`config.mk`:
```
export PLATFORM = asap7
export DESIGN_NAME = fu_wb_queue_flat
export DESIGN_NICKNAME = d
export VERILOG_FILES = /design/src/rtl/rv32i_types.sv /design/src/rtl/fu_wb_queue_if.sv /design/src/rtl/fu_wb_queue.sv /design/src/flat_wrapper.sv
export SDC_FILE = /design/constraint.sdc
export NUM_CORES = 1
export LEC_CHECK = 0
export BUFFER_PORTS_ARGS = -buffer_cell BUFx2_ASAP7_75t_R
export CORE_ASPECT_RATIO = 0.7
export CORE_MARGIN = 2
export CORE_UTILIZATION = 35
export CORNER = TC
export CTS_CLUSTER_SIZE = 40
export DETAILED_ROUTE_END_ITERATION = 10
export PLACE_DENSITY = 0.63
export SLEW_MARGIN = 40
export SYNTH_ARGS = -nofsm -noshare
export SYNTH_HDL_FRONTEND = slang
export SYNTH_SLANG_ARGS = --single-unit
```
`constraint.sdc`:
```
# times in ps, capacitances in fF
create_clock -name clk -period 285 [get_ports clk]
set_clock_uncertainty 10 [all_clocks]
set_input_delay 14.25 -clock clk [delete_from_list [all_inputs] [get_ports clk]]
set_output_delay 14.25 -clock clk [all_outputs]
set_load 3 [all_outputs]
```
`src/rtl/rv32i_types.sv`:
```
// Shared out-of-order core types: the instruction record passed from a
// functional unit towards writeback, and the ROB tag width it carries.
package rv32i_types;

    localparam int ROB_NUM_BITS = 5;

    typedef struct packed {
        logic                    valid;
        logic [ROB_NUM_BITS-1:0] rob_addr;
        logic [4:0]              rd_addr;
        logic [31:0]             rd_data;
    } ooo_instr_t;

endpackage

```
`src/rtl/fu_wb_queue_if.sv`:
```
// Handshake bundle between one functional unit, its result queue and the
// writeback arbiter. The queue uses the slave view; the surroundings drive
// through the master view.
interface fu_wb_queue_if
    import rv32i_types::*;
#(
    parameter int DEPTH = 4
);

    logic                     flush;
    ooo_instr_t               fu_in;
    logic                     fu_ready;
    ooo_instr_t               wb_out;
    logic                     wb_resp;
    logic [$clog2(DEPTH):0]   count;

    modport slave (
        input  flush,
        input  fu_in,
        output fu_ready,
        output wb_out,
        input  wb_resp,
        output count
    );

    modport master (
        output flush,
        output fu_in,
        input  fu_ready,
        input  wb_out,
        output wb_resp,
        input  count
    );

endinterface

```
`src/rtl/fu_wb_queue.sv`:
```
// Completed-result queue sitting between a functional unit and the
// writeback arbiter. Results are held in a circular buffer and leave in
// acceptance order; flush squashes everything on a mispredict.
module fu_wb_queue
    import rv32i_types::*;
#(
    parameter int DEPTH = 4
) (
    input logic            clk,
    input logic            rst,
    fu_wb_queue_if.slave   bus
);

    localparam int PTR_W = $clog2(DEPTH);
    localparam logic [PTR_W:0] FULL_COUNT = (PTR_W + 1)'(DEPTH);

    ooo_instr_t       entries [DEPTH];
    logic [PTR_W-1:0] head;
    logic [PTR_W-1:0] tail;
    logic [PTR_W:0]   occupancy;

    logic push;
    logic pop;

    // Readiness depends only on registered occupancy, never on the grant,
    // so the functional unit sees no combinational path through the arbiter.
    assign bus.fu_ready = (occupancy != FULL_COUNT);
    assign bus.count    = occupancy;

    assign push = bus.fu_in.valid && bus.fu_ready && !bus.flush;
    assign pop  = bus.wb_resp && (occupancy != '0) && !bus.flush;

    // Present the oldest entry; an empty queue shows an all-zero record so
    // stale storage is never visible.
    always_comb begin
        bus.wb_out = '0;
        if (occupancy != '0) begin
            bus.wb_out       = entries[head];
            bus.wb_out.valid = 1'b1;
        end
    end

    // Entry storage is written on accept only and deliberately not reset.
    always_ff @(posedge clk) begin
        if (push) begin
            entries[tail] <= bus.fu_in;
        end
    end

    // Pointer and occupancy bookkeeping; reset beats flush beats push/pop.
    always_ff @(posedge clk) begin
        if (rst || bus.flush) begin
            head      <= '0;
            tail      <= '0;
            occupancy <= '0;
        end else begin
            if (push) begin
                tail <= tail + PTR_W'(1);
            end
            if (pop) begin
                head <= head + PTR_W'(1);
            end
            if (push && !pop) begin
                occupancy <= occupancy + 1'b1;
            end else if (pop && !push) begin
                occupancy <= occupancy - 1'b1;
            end
        end
    end

endmodule
```
`src/flat_wrapper.sv`:
```
// flat-port wrapper written by rule: the top's interface ports become plain ports
module fu_wb_queue_flat import rv32i_types::*;
#(
    parameter int DEPTH = 4
)
  (clk, rst, bus_flush, bus_fu_in, bus_fu_ready, bus_wb_out, bus_wb_resp, bus_count);
  fu_wb_queue_if #(.DEPTH(DEPTH)) bus_i ();
  input logic clk;
  input logic rst;
  input wire logic [$bits(bus_i.flush)-1:0] bus_flush;
  input wire logic [$bits(bus_i.fu_in)-1:0] bus_fu_in;
  output wire logic [$bits(bus_i.fu_ready)-1:0] bus_fu_ready;
  output wire logic [$bits(bus_i.wb_out)-1:0] bus_wb_out;
  input wire logic [$bits(bus_i.wb_resp)-1:0] bus_wb_resp;
  output wire logic [$bits(bus_i.count)-1:0] bus_count;
  assign bus_i.flush = bus_flush;
  assign bus_i.fu_in = bus_fu_in;
  assign bus_fu_ready = bus_i.fu_ready;
  assign bus_wb_out = bus_i.wb_out;
  assign bus_i.wb_resp = bus_wb_resp;
  assign bus_count = bus_i.count;
  fu_wb_queue #(.DEPTH(DEPTH)) u_core (.clk(clk), .rst(rst), .bus(bus_i));
endmodule
```
Word-level counts from Yosys, hierarchy flattened. Memory sizes are Yosys's and may differ from the RTL's. A register that Yosys moved wholly into a read port is not among the register bits. Cells that the tools add are included.

$add $sub $neg: 4. Multiplexer cells: 7. Equal/unequal tests: 1. Reductions and logical operators: 12.

Operators by type and width (count): $mux W43 (1); $logic_and A1 B1 Y1 (6); $mux W3 (2); $add A2 B1 Y2 const B (2); $mux W2 (2); $add A3 B1 Y3 const B (1); $logic_not A1 Y1 (3); $ne A3 B3 Y1 const B (1); $reduce_bool A3 Y1 (1); $sub A3 B1 Y3 const B (1); $mux W1 (2); $reduce_bool A2 Y1 (1); $logic_or A1 B1 Y1 (1).

Flip-flop bits (word level): 7. Memory bits (writable): 172. Word-level logic and storage cells: 28. Memories: 1. Bits of input ports: 47.

Memories: u_core.entries (words 4, width 43, read ports 1, clocked after memory_dff 1, wr ports 1, RTL line fu_wb_queue.sv:17) `ooo_instr_t entries [DEPTH];`.

Depth between registers and ports, before layout.
Depth after elaboration: 7. Mapped depth: 8. Mapped depth without buffers: 4.

Least setup slack after synthesis. No wires, ideal clock.

Kind: reg2reg. Start point: register u_core.occupancy[0], in the netlist u_core.bus.count[0]. End point: register u_core.tail[0]. Cell stages (with the launch flop): 9. Arrival: 231.7 ps. Path buffers: 4. Required time: 257.2 ps. Slack: 25.6 ps. Path through: DFFHQNx1 > BUFx4f > NAND2x1 > OA211x2 > BUFx6f > BUFx6f > BUFx4f > XNOR2x1 > AND2x2.

Longest elaborated chain between the ends: 3.

Ends and longest elaborated chain: start: declaration (RTL line fu_wb_queue.sv:20) `logic [PTR_W:0] occupancy;`; start signal: assignment (RTL line fu_wb_queue.sv:64) `occupancy <= occupancy + 1'b1;`; start signal: assignment (RTL line fu_wb_queue.sv:66) `occupancy <= occupancy - 1'b1;`; $ne A3 B3 Y1 (RTL line fu_wb_queue.sv:27) `assign bus.fu_ready = (occupancy != FULL_COUNT);`; $logic_and A1 B1 Y1 (2 in a row) (RTL line fu_wb_queue.sv:30) `assign push = bus.fu_in.valid && bus.fu_ready && !bus.flush;`; end signal: assignment (RTL line fu_wb_queue.sv:58) `tail <= tail + PTR_W'(1);`; end: declaration (RTL line fu_wb_queue.sv:19) `logic [PTR_W-1:0] tail;`.

No other way between the ends. A chain may end at the register's enable or synchronous reset.

==> out/qor.txt <==
Post-synthesis cell count: 944
Antenna cells: 0
Fill count: 1730
Cell row count: 57
TritonCTS clock tree: done
Post-layout worst setup margin: -48.3 ps
WHS: 0.437 ps
WP data arrival: 309 ps
Worst r2r src: u_core.bus.count[0]
Fin. max-slew vios: 0
Hold Crit Class: input port to flop
Layout Cells excl Fill: 1326
Tcrit/Tclk final: 1.17
Clk sinks: 177
Hold Path Depth: 5
Flop-to-flop setup slack: 4 ps
Tot GR Track Use: 0.0675
Max Fanout on Critical Path: 29
Initial DRC count: 217
Max IR drop VDD: 5.61 mV
Fin area: 159 um2
Largest net degree at the start of global routing: 43
R2r endpoint: u_core.entries[1][33]
Placed Instances: 1112
# IOs: 94
Hold_sp: bus_fu_in[40]
Clock slew at reported path FFs: 16 ps
CP Class: flop to output pin
DRC: 0
Static Leak: 162 nW
CTS Buf Count: 17
Post-DP HPWL: 1840 um
Die Ht: 19.7 um
Failing checks: setup timing
GR Overflow Total: 0
Path depth of the worst reg2reg path: 8
Worst EP required: 261 ps
Post-synth cell types: 24
Seq cells post-synth: 177
Cell Area, Synth: 124 um2
Critical Path Sink Type: output pin
Pwr Density: 14300 nW/um2
Max-cap violations: 0
Core Region: 344 um2
Hold EP: u_core.entries[2][40]
Full die area: 522 um2
Tot Pwr: 2.28 mW
Worst-Margin Slew: 131 ps
RePlAce Congestion: 0.529
# H-tree levels: 4
Final Critical Period: 333 ps
Die Wd: 26.5 um
Sequential-to-total area share from yosys stat: 0.418
Share of post-route cells with drive strength above 1: 0.426
RSZ-0062 raised after global routing: true
Via count: 9574
Warnings from Yosys: 1
F_max: 3000 MHz
Status: complete, but fails checks
Layout net count: 1248
I/O Buffers: 93
Longest Clk Path Bufs: 2
Worst skew pair latency: 81 ps
DP Area: 131 um2
Routed via count divided by cell count: 7.22
Worst Setup Start Kind: flop
Initial core utilization: 0.359
DR pass1 iterations: 4
Vias in the first global route: 8340
Ys flop type: DFFHQNx1
Routed WL: 2980 um
CTS Root Cell: BUFx8
WL per Instance: 2.25 um
Slew margin rel.: 0.590
Syn_nets: 991
Final setup vio count: 42
Synthesized area per cell: 0.131 um2
Fin. Hold Viols: 0
First-pass GRT wire length: 4510 um
Dpl ws: 26.8 ps
Area Growth Syn to Fin: 28.5%
DRT antenna net count: 0
Setup TNS: -1707 ps
Final Util: 0.462
Async set-reset flop share out of synthesis: 0
[state kept, by name, summed over array words and instances (netlist names), named ones only]
name,count
u_core.entries,168
u_core.bus.count,3
u_core.head,2
u_core.tail,2
[worst max-delay path: stages, from the launching register on]
cell and delay (ps):
DFFHQNx3 76, BUFx12f 27, BUFx12f 23, OA211x2 41, OA21x2 28, BUFx6f 19
[cell families (layout without fill, tap and decap cells)]
kind of cell	count (synthesis)	count (layout)	synth area share
xor gates and xnor gates	3	3	0.00401
AOI/OAI and AO/OA	474	475	0.403
buffers and inverters	181	447	0.0964
and+or+nand+nor	109	110	0.0787
DFF	177	177	0.418
[area by class of cell]
class	count	area [um2]	area share
clock inverter	6	0.642	0.00404
sequential	177	51.6	0.325
clock buffer	24	7.36	0.0464
timing repair buffer	324	30.5	0.192
inverter	93	4.07	0.0256
tap	114	3.32	0.0209
multi-input combinational	588	61.3	0.386
[cells in the mapped netlist, types with 3 or more instances]
cell type,n,area [um2]
AO21x1,169,14.8
NOR2x1,3,0.262
OA21x2,45,4.59
BUFx2,58,4.23
DFFHQNx1,177,51.6
BUFx3,7,0.612
NAND2x1,86,7.52
OR3x1,3,0.262
AND3x1,4,0.350
INVx1,93,4.07
AND2x2,8,0.700
OA211x2,85,9.91
BUFx6f,11,1.60
AOI21x1,170,19.8
BUFx4f,12,1.40
[what timing repair did]
action | 4_1_cts | 5_1_grt
hold buffers | 151 | 3
gates cloned | 3 | 5
setup buffers | 8 | 14
gates resized for setup | 110 | 20
pin swaps | 15 | 9
hold endpoints to repair | 177 | 7
setup endpoints to repair | 43 | 124
[routing by layer]
metal	GRT usage	wire length, um	up-vias
M1	-	-	3748
M7	0	0	-
M3	0.125	1350	511
M5	0.0150	75	0
M4	0.0185	274	79
M2	0.170	1280	5236
M6	0	0	0
[power breakdown]
part           switching, mW  internal [mW]  total (mW)
registers             0.0949          0.907        1.00
logic                  0.153          0.235       0.388
clock network          0.319          0.566       0.885
[cells in the final DEF (no fill, tap or decap), types with 10 or more instances in the layout]
master,n
BUFx6f,53
BUFx16f,17
INVx1,93
OA211x2,86
OA21x2,45
AOI21x1,170
NAND2x2,14
BUFx3,43
DFFHQNx1,176
BUFx2,215
NAND2x1,72
AO21x1,169
BUFx12f,10
[how the worst max path moves through the flow]
stage                           end           startpoint  depth (start not counted)
2_1_floorplan        u_core.tail[0]  u_core.bus.count[0]                          8
3_3_place_gp   u_core.entries[1][6]       u_core.tail[0]                          5
3_5_place_dp   u_core.entries[1][6]       u_core.tail[0]                          5
4_1_cts              bus_wb_out[12]                 flop                          7
5_1_grt              bus_wb_out[12]                 flop                          7
6_report              bus_wb_out[3]                 flop                          5
(Power assumes the default switching activity.)
